--- src/rtl/spike_sched_pkg.sv ---
// Shared types and width helpers for the spike scheduler.
// Latency: n/a (types and constants only).
// Backpressure: n/a.
package spike_sched_pkg;

    localparam int DEF_NUM_SYNAPSE_ROWS = 2;
    localparam int DEF_TIME_WIDTH       = 16;
    localparam int DEF_ADDR_WIDTH       = 6;
    localparam int DEF_FIFO_DEPTH       = 8;

    // A single row still needs a 1-bit index port.
    function automatic int row_width(input int num_rows);
        return (num_rows > 1) ? $clog2(num_rows) : 1;
    endfunction

    localparam int DEF_ROW_W = row_width(DEF_NUM_SYNAPSE_ROWS);

    typedef struct packed {
        logic [DEF_TIME_WIDTH-1:0] ts;
        logic [DEF_ROW_W-1:0]      row;
        logic [DEF_ADDR_WIDTH-1:0] addr;
    } spike_event_t;

    typedef enum logic [0:0] {
        IDLE = 1'b0,
        RUN  = 1'b1
    } sched_state_t;

endpackage

--- src/rtl/spike_event_fifo.sv ---
// In-order event buffer with registered full/empty flags and occupancy count.
// Latency: a pushed entry is visible at the head on the cycle after the push.
// Backpressure: in_rdy = !full from a register; a same-cycle pop does not open it.
// Ports: in_vld/in_rdy/in_dat push side, out_vld/out_rdy/out_dat head and pop, count occupancy.
module spike_event_fifo #(
    parameter  int WIDTH = 8,
    parameter  int DEPTH = 8,
    localparam int PTR_W = $clog2(DEPTH),
    localparam int CNT_W = $clog2(DEPTH) + 1
) (
    input  logic             clk,
    input  logic             reset,
    input  logic             in_vld,
    output logic             in_rdy,
    input  logic [WIDTH-1:0] in_dat,
    output logic             out_vld,
    input  logic             out_rdy,
    output logic [WIDTH-1:0] out_dat,
    output logic [CNT_W-1:0] count
);

    logic [WIDTH-1:0] mem [DEPTH];
    logic [PTR_W-1:0] wr_ptr;
    logic [PTR_W-1:0] rd_ptr;
    logic             full_q;
    logic             empty_q;
    logic             push;
    logic             pop;
    logic [CNT_W-1:0] count_d;

    assign push    = in_vld && !full_q;
    assign pop     = out_rdy && !empty_q;
    assign in_rdy  = !full_q;
    assign out_vld = !empty_q;
    assign out_dat = mem[rd_ptr];

    always_comb begin
        count_d = count;
        if (push && !pop) begin
            count_d = count + CNT_W'(1);
        end else if (pop && !push) begin
            count_d = count - CNT_W'(1);
        end
    end

    always_ff @(posedge clk) begin
        if (!reset) begin
            wr_ptr  <= '0;
            rd_ptr  <= '0;
            count   <= '0;
            full_q  <= 1'b0;
            empty_q <= 1'b1;
        end else begin
            // DEPTH is a power of two, so pointers wrap on overflow.
            if (push) wr_ptr <= wr_ptr + PTR_W'(1);
            if (pop)  rd_ptr <= rd_ptr + PTR_W'(1);
            count   <= count_d;
            full_q  <= (count_d == CNT_W'(DEPTH));
            empty_q <= (count_d == '0);
        end
    end

    always_ff @(posedge clk) begin
        if (push) mem[wr_ptr] <= in_dat;
    end

endmodule

--- src/rtl/spike_scheduler.sv ---
// Timestamped spike scheduler: buffers events, runs a time base, pulses each row when due.
// Latency: event with time T (queued in time) pulses in the cycle where timer == T+1.
// Backpressure: evt_ready low while the FIFO is full; at most one dispatch per cycle.
// Ports: start/stop control, evt_* push, spike_valid/spike_addr pulse out, timer/running/fifo_count/late_count status.
// Option SPIKE_SCHED_LATE_DROP_EN: late events are discarded (still counted) instead of dispatched.
module spike_scheduler
    import spike_sched_pkg::*;
#(
    parameter  int NUM_SYNAPSE_ROWS = DEF_NUM_SYNAPSE_ROWS,
    parameter  int TIME_WIDTH       = DEF_TIME_WIDTH,
    parameter  int ADDR_WIDTH       = DEF_ADDR_WIDTH,
    parameter  int FIFO_DEPTH       = DEF_FIFO_DEPTH,
    localparam int ROW_W            = row_width(NUM_SYNAPSE_ROWS),
    localparam int CNT_W            = $clog2(FIFO_DEPTH) + 1
) (
    input  logic                        clk,
    input  logic                        reset,
    input  logic                        start,
    input  logic                        stop,
    input  logic                        evt_valid,
    output logic                        evt_ready,
    input  logic [TIME_WIDTH-1:0]       evt_time,
    input  logic [ROW_W-1:0]            evt_row,
    input  logic [ADDR_WIDTH-1:0]       evt_addr,
    output logic [NUM_SYNAPSE_ROWS-1:0] spike_valid,
    output logic [ADDR_WIDTH-1:0]       spike_addr,
    output logic [TIME_WIDTH-1:0]       timer,
    output logic                        running,
    output logic [CNT_W-1:0]            fifo_count,
    output logic [7:0]                  late_count
);

    typedef struct packed {
        logic [TIME_WIDTH-1:0] ts;
        logic [ROW_W-1:0]      row;
        logic [ADDR_WIDTH-1:0] addr;
    } evt_t;

    localparam logic [ROW_W:0] NUM_ROWS_L = NUM_SYNAPSE_ROWS[ROW_W:0];

    sched_state_t          state_q;
    sched_state_t          state_d;
    logic [TIME_WIDTH-1:0] timer_q;
    logic [TIME_WIDTH-1:0] timer_d;
    evt_t                  in_evt;
    evt_t                  head;
    logic                  head_vld;
    logic [TIME_WIDTH-1:0] delta;
    logic                  is_late;
    logic                  pop;
    logic                  fire;

    assign in_evt  = '{ts: evt_time, row: evt_row, addr: evt_addr};
    assign timer   = timer_q;
    assign running = (state_q == RUN);

    spike_event_fifo #(
        .WIDTH ($bits(evt_t)),
        .DEPTH (FIFO_DEPTH)
    ) u_fifo (
        .clk     (clk),
        .reset   (reset),
        .in_vld  (evt_valid),
        .in_rdy  (evt_ready),
        .in_dat  (in_evt),
        .out_vld (head_vld),
        .out_rdy (pop),
        .out_dat (head),
        .count   (fifo_count)
    );

    // Next state and time base; stop has priority over start.
    always_comb begin
        state_d = state_q;
        timer_d = timer_q;
        case (state_q)
            IDLE: begin
                if (start && !stop) begin
                    state_d = RUN;
                    timer_d = '0;
                end
            end
            RUN: begin
                if (stop) begin
                    state_d = IDLE;
                end else if (start) begin
                    timer_d = '0;
                end else begin
                    timer_d = timer_q + TIME_WIDTH'(1);
                end
            end
            default: state_d = IDLE;
        endcase
    end

    // Due test: head.ts - timer as a signed wrap-aware distance; <= 0 means due.
    always_comb begin
        delta   = head.ts - timer_q;
        is_late = delta[TIME_WIDTH-1];
        pop     = (state_q == RUN) && head_vld && (is_late || (delta == '0));
        fire    = pop && ({1'b0, head.row} < NUM_ROWS_L);
`ifdef SPIKE_SCHED_LATE_DROP_EN
        if (is_late) fire = 1'b0;
`else
        fire    = fire && 1'b1;
`endif
    end

    always_ff @(posedge clk) begin
        if (!reset) begin
            state_q     <= IDLE;
            timer_q     <= '0;
            spike_valid <= '0;
            spike_addr  <= '0;
            late_count  <= '0;
        end else begin
            state_q     <= state_d;
            timer_q     <= timer_d;
            spike_valid <= fire ? (NUM_SYNAPSE_ROWS'(1) << head.row) : '0;
            if (fire) spike_addr <= head.addr;
            if (pop && is_late && (late_count != 8'hFF)) begin
                late_count <= late_count + 8'd1;
            end
        end
    end

endmodule

--- config.mk ---
export PLATFORM = asap7
export DESIGN_NAME = spike_scheduler
export DESIGN_NICKNAME = d
export VERILOG_FILES = /design/src/rtl/spike_sched_pkg.sv /design/src/rtl/spike_event_fifo.sv /design/src/rtl/spike_scheduler.sv
export SDC_FILE = /design/constraint.sdc
export NUM_CORES = 1
export LEC_CHECK = 0
export ABC_AREA = 1
export BUFFER_PORTS_ARGS = -buffer_cell BUFx3_ASAP7_75t_R
export CAP_MARGIN = 20
export CELL_PAD_IN_SITES_DETAIL_PLACEMENT = 1
export CELL_PAD_IN_SITES_GLOBAL_PLACEMENT = 2
export CORE_MARGIN = 1
export CORE_UTILIZATION = 37
export CORNER = BC
export DETAILED_ROUTE_END_ITERATION = 8
export PLACE_DENSITY = 0.86
export SYNTH_ARGS = -nofsm -noshare
export SYNTH_HDL_FRONTEND = slang
export SYNTH_SLANG_ARGS = --single-unit
--- constraint.sdc ---
# times in ps, capacitances in fF
create_clock -name clk -period 320 [get_ports clk]
set_input_delay 32 -clock clk [delete_from_list [all_inputs] [get_ports clk]]
set_output_delay 32 -clock clk [all_outputs]
set_load 1 [all_outputs]
==> qor.txt, run 1 <==
Antenna viol nets, final - 0
Period minus WS final - 403 ps
Core ar. - 530 µm²
Crit Path Category - reg -> reg
Routed wire per std cell - 2.12 µm
Share of cells above drive strength 1 - 0.320
Req. time, crit path - 370 ps
First DRT Iteration DRCs - 170
CTS tree - built
Fin crit share - 1.26
Area grow syn2layout - 19.6%
Crit. End Element - register
Clk Latency, worst-skew pair - 67 ps
RSZ-0062 raised after global routing - yes
FMAX - 2480 MHz
Commonest non-fill, non-tap cell in the layout - BUFx3
Sequential Area - 67.7 µm²
Gate power share - 0.363
R2R setup slack - -83 ps
DRC Markers - 0
Most frequent cells in the layout - BUFx3, NAND2x1, DFFHQNx1
Clock sinks - 232
Max Slew Vio Count - 0
Final WS setup - -82.9 ps
Mapped Area - 198 µm²
Hold depth - 3
Post-synth top area cell - DFFHQNx1
Cells after synthesis - 1676
Critical Path Slowest Stage Cell - DFFHQNx3
Ys async rst share - 0
Worst-path clk slew - 14 ps
Initial core utilization - 0.374
Worst Path Arrival - 453 ps
DP HPWL - 3.47 mm
Syn Area/Cell - 0.118 µm²
GRT Overall Usage - 0.0872
Hold Path End - u_fifo.mem[2][11]$_DFFE_PP_
PD cells - 16400 mW/mm²
Yosys top cell area share - 0.341
Peak supply drop - 4.79 mV
Die X - 25.1 µm
Main area contributors after synthesis - DFFHQNx1, NAND2x1, NOR2x1
Syn_nets - 1704
Dpl ws - -80.3 ps
FP Rows - 85
Vias - 14600
CP Cell Sequence - INVx6 -> BUFx12f -> NAND2x2 -> NAND3x1 -> INVx1 -> NOR2x1 -> OAI21x1 -> NAND2x2 -> NOR2x2 -> AOI21x1 -> AOI21x1 -> NOR2x1 -> XOR2x2 -> NAND2x1 -> NOR2x1 -> AOI21x1 -> BUFx6f -> BUFx6f -> NOR3x2 -> OAI21x1 -> NAND2x1 -> NAND2x1 -> OAI21x1
IO Pins - 66
Clock Skew - 8.88 ps
Cell Int Power - 2680 µW
Hold Slack - 2.77 ps
Seq pwr share - 0.397
Drt pass-1 iters - 3
Yosys cell types - 35
Die ar. - 632 µm²
Hold Crit Class - in -> reg
Status - finished, violations left
GPL Wtd Cong - 0.566
Total CTS buffers - 14
CTS H-tree depth - 1
Top FF cell, synth - DFFHQNx1
IO Port Bufs - 65
Switch share - 0.310
Clock tree buffer depth - 3
CTS Root Cell - BUFx8
R2R depth - 23
Ant diodes - 0
Largest net degree at the start of global routing - 47
#FFs+latches synth - 232
Pleak - 0.168 µW
Final Non-Filler Cells - 2166
Worst Path Max Fanout - 8
Failing checks - setup timing
CP max stage delay - 62 ps
Cell area after layout - 237 µm²
Yosys warnings - 1
FILL cells - 3526
Crit path launch type - register
Final Hold Fails - 0
Avg Vias per Cell - 6.75
Die H - 25.1 µm
Reg2reg end - u_fifo.empty_q$_SDFF_PN1_
Number of global-route vias before repair - 14100
Multi-input logic area - 113 µm²
Placed cell area - 225 µm²
Grt total ovfl - 0
Clk pwr share - 0.240
Slew headroom - 0.466
Worst hold start - evt_time[4]
Worst Tran Pin Value - 171 ps
First-pass GRT wire length - 7.25 mm
Sequential area share after synthesis - 0.341
Final net count - 2016
Routed WL - 4.60 mm
P_sw - 1200 µW
Setup violators final - 28
Placed Instances - 2079
Max Cap Viol - 0
-- timing repair --
item / 4_1_cts / 5_1_grt
resized for setup: 11 / 2
setup buffers: 8 / 4
hold buffers: 53 / 0
pin swaps: 4 / 8
endpoints found under the hold margin: 120 / 0
setup endpoints to repair: 28 / 28
-- stage by stage --
step / total power [µW] / TNS, ps / utilization
after floorplan: 2590 / -627 / -
after global placement: 2940 / -1654 / 0.425
after detailed placement: 2960 / -1791 / 0.425
after CTS: 3900 / -1707 / 0.446
after global routing: 3990 / -2165 / 0.447
final: 3880 / -1745 / 0.447
-- routing by layer --
metal	global-route usage	part of all wire	wire length, µm	vias up
M7	0	0	0	-
M4	0.0107	0.053	242	57
M3	0.179	0.49	2230	462
M1	-	-	-	5959
M2	0.219	0.45	2060	8135
M6	0	0	0	0
M5	0.0116	0.014	64	0
-- layout make-up --
cell class / instances / share of cell area
Timing Repair Buffer: 385 / 0.149
Clock inverter: 2 / 0.000923
Tap cell: 170 / 0.0209
Multi-Input combinational cell: 1128 / 0.476
Inverter: 227 / 0.0428
Clock buffer: 22 / 0.0248
Sequential cell: 232 / 0.286
-- synthesized netlist by cell type (all sizes together) (5+ instances only) --
cell,number
BUF,89
NOR2,206
AND2,19
NAND3,29
XOR2,16
AO32,5
DFFHQN,232
NOR3,7
NAND2,288
OA21,146
OA211,7
AO21,178
AND3,29
OAI21,107
INV,227
AOI21,80
-- worst max-delay path by stage --
stage | slack [ps] | endpoint | depth (start not counted) | startpoint
2_1_floorplan | -49 | u_fifo.empty_q$_SDFF_PN1_ | 23 | register
3_3_place_gp | -74 | u_fifo.count[1]$_SDFF_PN0_ | 22 | register
3_5_place_dp | -80 | u_fifo.full_q$_SDFF_PN0_ | 22 | register
4_1_cts | -79 | u_fifo.count[1]$_SDFF_PN0_ | 24 | register
5_1_grt | -96 | u_fifo.count[1]$_SDFF_PN0_ | 24 | register
6_report | -83 | u_fifo.empty_q$_SDFF_PN1_ | 23 | register
-- registers in the layout, summed over array words and instances (netlist names), named ones only --
register and count:
late_count 8, running 1, spike_addr 6, spike_valid 2, timer 16, u_fifo.count 4, u_fifo.empty_q 1, u_fifo.full_q 1
u_fifo.mem 184, u_fifo.rd_ptr 3, u_fifo.wr_ptr 3
-- logic make-up (layout without fill, tap and decap cells) --
logic type / Yosys count / after routing / share of synthesized area
simple gates: 586 / 586 / 0.276
compound gates: 525 / 525 / 0.273
buf+inv: 316 / 636 / 0.0959
flops: 232 / 232 / 0.341
xor+xnor: 16 / 16 / 0.0130
fa+ha+maj: 1 / 1 / 0.000662
-- power by group through the flow --
stage | clock network (µW) | logic (µW) | registers (µW)
6_report | 931 | 1410 | 1540
2_1_floorplan | 0 | 1010 | 1580
5_1_grt | 971 | 1470 | 1550
4_1_cts | 941 | 1410 | 1540
3_5_place_dp | 0 | 1380 | 1580
3_3_place_gp | 0 | 1360 | 1580
-- critical path: cells and delay by family (launching register included) --
| family | cells | cell delay (ps) |
|---|---|---|
| and+or+nand+nor | 11 | 127 |
| AOI/OAI and AO/OA | 6 | 85 |
| buffers and inverters | 5 | 80 |
| DFF | 1 | 62 |
| xor gates and xnor gates | 1 | 26 |
(Power assumes the default switching activity.)
==> run 2: changes to the inputs <==
CORE_UTILIZATION = 40   (was 37)
PLACE_DENSITY = 0.79   (was 0.86)
TNS_END_PERCENT = 50   (was not set)
clock period = 450 ps   (was 320 ps; I/O delays follow)
==> run 2 against run 1 <==
Effect of this change: hold slack improved by 3.8 ps; register-to-register slack improved by 100 ps; core utilization fell by 0.97 points; the run now ends clean; non-clock buffer count fell by 250; highest routed layer unchanged; cell area fell by 9.4%; via count fell by 6.2%; sequential power fell by 28%.
==> qor.txt, run 2 (synthesized netlist as in run 1, its figures left out) <==
Status - complete, no violations
Die X - 24.3 µm
Peak supply drop - 4.13 mV
Vias - 13700
First-pass GRT wire length - 6.87 mm
Crit Path Category - reg -> reg
IO Port Bufs - 65
FMAX - 2330 MHz
CTS H-tree depth - 1
FILL cells - 3193
Pleak - 0.145 µW
Final net count - 1767
Req. time, crit path - 505 ps
Sequential Area - 67.7 µm²
Largest Register - u_fifo.mem
Cell area after layout - 215 µm²
GRT Overall Usage - 0.0916
Worst Path Max Fanout - 17
Initial core utilization - 0.403
Die H - 24.3 µm
RSZ-0062 raised after global routing - no
Worst Path Arrival - 484 ps
Core ar. - 491 µm²
Number of global-route vias before repair - 12700
Max Cap Viol - 0
Worst Tran Pin Value - 164 ps
Grt total ovfl - 0
CTS Root Cell - BUFx8
Fin crit share - 0.954
Clock tree buffer depth - 3
PD cells - 11900 mW/mm²
Final Hold Fails - 0
Multi-input logic area - 112 µm²
Commonest non-fill, non-tap cell in the layout - NAND2x1
Setup violators final - 0
Ant diodes - 0
DRC Markers - 0
Die ar. - 588 µm²
First DRT Iteration DRCs - 203
Clk Latency, worst-skew pair - 66 ps
Most frequent cells in the layout - NAND2x1, DFFHQNx1, INVx1
Hold depth - 2
Max Slew Vio Count - 0
FP Rows - 82
Slew headroom - 0.488
GPL Wtd Cong - 0.562
M2 Wirelength - 2.13 mm
Total power - 2560 µW
Period minus WS final - 429 ps
DP HPWL - 3.18 mm
Max reg flops - 184
R2R depth - 20
Final core utilization - 0.437
Avg Vias per Cell - 7.17
Placed cell area - 204 µm²
Worst-path clk slew - 15 ps
Routed wire per std cell - 2.37 µm
Largest net degree at the start of global routing - 68
IO Pins - 66
M4 Routed Length - 247 µm
Hold Crit Class - in -> reg
Total CTS buffers - 15
Routed WL - 4.53 mm
Drt pass-1 iters - 3
CTS tree - built
Clock Skew - 7.66 ps
Hold Slack - 6.61 ps
Area grow syn2layout - 8.41%
DR WL M3 - 2.09 mm
TNS Setup - 0 ps
Clock sinks - 232
Share of cells above drive strength 1 - 0.221
Antenna viol nets, final - 0
Crit. End Element - register
Crit path launch type - register
## run 2: changes by cell type in the layout (fill, tap and decap cells not counted), sizes merged
cell     change
BUF        -251
INV          +2
CKINVDC      +1
## run 2: final timing paths
check	slack, ps	to	startpoint
max reg2reg	21	u_fifo.empty_q$_SDFF_PN1_	register
min reg2reg	41	late_count[6]$_SDFFE_PN0P_	late_count[6]$_SDFFE_PN0P_
min	7	u_fifo.empty_q$_SDFF_PN1_	reset
max	21	u_fifo.empty_q$_SDFF_PN1_	register
## run 2: through the flow
stage / setup WS, ps / cells
6_report: 20.7 / 1912
5_1_grt: 1.07 / 1912
4_1_cts: 6.45 / 1901
3_5_place_dp: -6.92 / 1850
3_3_place_gp: 0.870 / 1850
2_1_floorplan: 80.7 / 1676
## run 2: cell type report
class	count	area share
multi-input cells	1128	0.523
inverters	227	0.0471
flip-flops and latches	232	0.315
repair buffers	135	0.0639
clock inverters	5	0.00373
clock buffers	21	0.0250
well taps	164	0.0223
## run 2: timing repair
action,CTS,global route
pin swaps,2,18
resized for setup,5,14
endpoints found under the setup margin,4,18
setup buffers,1,7
endpoints found under the hold margin,113,1
hold buffers,23,1
cloned,1,4
## run 2: worst max-delay path, cell delays in order (launching register included)
cell      delay, ps
DFFHQNx3         62
BUFx24           27
AO21x1           28
OAI21x1          13
NOR2x1           16
OAI21x1          13
NAND2x1          12
NAND2x1          15
NOR2x1           12
NAND2x1          15
AOI21x1          16
NOR2x1           13
XOR2x2           22
NAND2x1           9
NOR2x1           11
AOI21x1          20
XOR2x2           35
AOI21x1           9
NAND2x1          19
NAND2x1          11
OAI21x1           9
## run 2: metal layers
layer  share of wire  global-route usage  up-vias
M1                 -                   -     5465
M2              0.47               0.242     7770
M3              0.46               0.179      412
M4             0.054              0.0123       54
M5             0.013              0.0121        0
M6                 0                   0        0
M7                 0                   0        -
## run 2: report_power, final
| part | internal (µW) | leakage [µW] | switching [µW] |
|---|---|---|---|
| combinational | 376 | 0.105 | 429 |
| clock | 342 | 0.00576 | 306 |
| sequential | 1010 | 0.0344 | 95.5 |
==> run 3: changes to the inputs <==
SLEW_MARGIN = 0   (was not set)
clock period = 433 ps   (was 450 ps; I/O delays follow)
==> run 3 against run 2 <==
Effect of this change: fmax up 3.9%; register-to-register slack is essentially flat; sequential power grew 4%; sequential cell count stayed put; hold slack better by 0.072 ps; setup slack got worse by 0.86 ps; die area did not move; cell count did not move; global-route usage barely moved.
==> qor.txt, run 3 (synthesized netlist as in run 1, its figures left out) <==
Hold Slack - 6.68 ps
Vias - 13400
Routed WL - 4.42 mm
Switch share - 0.321
Crit. End Element - register
Hold Crit Class - in -> reg
CP max stage delay - 56 ps
Core ar. - 491 µm²
Initial core utilization - 0.403
Die H - 24.3 µm
PD cells - 12400 mW/mm²
Slew headroom - 0.438
CTS tree - built
Final Hold Fails - 0
Max reg flops - 184
CTS H-tree depth - 1
Status - complete, no violations
Largest net degree at the start of global routing - 43
R2R depth - 21
Commonest non-fill, non-tap cell in the layout - NAND2x1
Grt total ovfl - 0
Critical Path Slowest Stage Cell - DFFHQNx3
Clk pwr share - 0.251
GPL Wtd Cong - 0.557
RSZ-0062 raised after global routing - no
Most frequent cells in the layout - NAND2x1, DFFHQNx1, INVx1
Worst Path Max Fanout - 15
Crit Path Category - reg -> reg
Largest Register - u_fifo.mem
Clock tree buffer depth - 3
IO Pins - 66
Most frequent CP cell - AOI21x1
Max Cap Viol - 0
GRT Overall Usage - 0.0914
Clock sinks - 232
FMAX - 2420 MHz
FP Rows - 82
Dpl ws - 17.1 ps
Number of global-route vias before repair - 12900
Total CTS buffers - 15
IO Port Bufs - 65
Worst Tran Pin Value - 180 ps
First-pass GRT wire length - 6.89 mm
Crit path launch type - register
Final WS setup - 19.8 ps
Gate power share - 0.313
CTS Root Cell - BUFx8
Clock Skew - 7.23 ps
Crit path capture - u_fifo.empty_q$_SDFF_PN1_
Req. time, crit path - 488 ps
Clk Latency, worst-skew pair - 66 ps
Final net count - 1767
Drt pass-1 iters - 4
P_sw - 846 µW
Die X - 24.3 µm
First DRT Iteration DRCs - 144
CP Cell Sequence - BUFx6f -> BUFx6f -> NAND2x1 -> NAND3x1 -> AOI21x1 -> OAI21x1 -> NAND2x1 -> NOR2x2 -> AOI21x1 -> AOI21x1 -> NOR2x1 -> XOR2x2 -> NAND2x1 -> NOR2x1 -> AOI21x1 -> BUFx3 -> NAND3x1 -> AOI21x1 -> NOR2x1 -> NAND2x2 -> OAI21x1
Share of cells above drive strength 1 - 0.214
Final core utilization - 0.433
Antenna viol nets, final - 0
DRC Markers - 0
DP HPWL - 3.26 mm
Routed wire per std cell - 2.31 µm
Reg2reg end - u_fifo.empty_q$_SDFF_PN1_
Total power - 2630 µW
Setup violators final - 0
Period minus WS final - 413 ps
TNS Setup - 0 ps
Post CTS Setup Buffer Count - 0
Worst Path Arrival - 468 ps
Area grow syn2layout - 7.47%
Worst-path clk slew - 14 ps
Cell Int Power - 1790 µW
Fin crit share - 0.954
Die ar. - 588 µm²
R2R setup slack - 20 ps
Ant diodes - 0
Seq pwr share - 0.436
Pleak - 0.141 µW
Avg Vias per Cell - 7.03
Max Slew Vio Count - 0
Peak supply drop - 3.90 mV
## run 3: changes by cell type in the layout (fill, tap and decap cells not counted), moves of 3 or more
cell,delta
NAND2x2,-10
NOR2x2,-3
BUFx6f,+8
BUFx16f,-3
NOR2x1,+3
NAND2x1,+10
## run 3: worst min-delay path by stage
stage / end / start / cells past startpoint
detailed placement: late_count[6]$_SDFFE_PN0P_ / late_count[6]$_SDFFE_PN0P_ / 1
finish: u_fifo.mem[7][22]$_DFFE_PP_ / evt_time[15] / 3
global placement: late_count[6]$_SDFFE_PN0P_ / late_count[6]$_SDFFE_PN0P_ / 1
CTS: u_fifo.mem[2][5]$_DFFE_PP_ / evt_addr[5] / 3
floorplan: late_count[6]$_SDFFE_PN0P_ / late_count[6]$_SDFFE_PN0P_ / 1
global route: u_fifo.mem[7][22]$_DFFE_PP_ / evt_time[15] / 3
## run 3: power groups by stage
stage	Clock [µW]	Combinational [µW]	Sequential, µW
floorplan	0	741	1160
detailed placement	0	820	1170
global route	695	868	1150
CTS	673	828	1150
global placement	0	813	1170
finish	662	824	1150
## run 3: cell type report
type | count | area, µm²
fillers | 3138 | 278
multi-input cells | 1128 | 112
flip-flops and latches | 232 | 67.7
repair buffers | 135 | 12.7
inverters | 227 | 10.1
clock buffers | 21 | 5.38
well taps | 164 | 4.78
clock inverters | 5 | 0.685
## run 3: timing repair
action | 4_1_cts | 5_1_grt
resized for setup | 0 | 1
endpoints found under the hold margin | 115 | 0
setup endpoints to repair | 0 | 2
hold buffers | 25 | 0
## run 3: critical path, delay by kind of cell (launching register included)
family / cells / cell delay (ps)
simple gates: 10 / 135
compound gates: 7 / 107
xor+xnor: 1 / 27
buf+inv: 3 / 67
flops: 1 / 56
## run 3: metal layers
metal  wire length, µm  vias to the layer above  part of all wire  GRT usage
M1                   -                     5465                 -          -
M6                   0                        0                 0          0
M2                2070                     7592              0.47      0.236
M7                   0                        -                 0          0
M3                2070                      321              0.47      0.181
M4                 211                       56             0.048     0.0137
M5                  63                        0             0.014     0.0123
## run 3: per-stage QoR
stage                     instance area [µm²]  cells
after floorplan                           198   1676
after global placement                    205   1861
after detailed placement                  205   1861
after CTS                                 213   1912
after global routing                      213   1912
final                                     213   1912
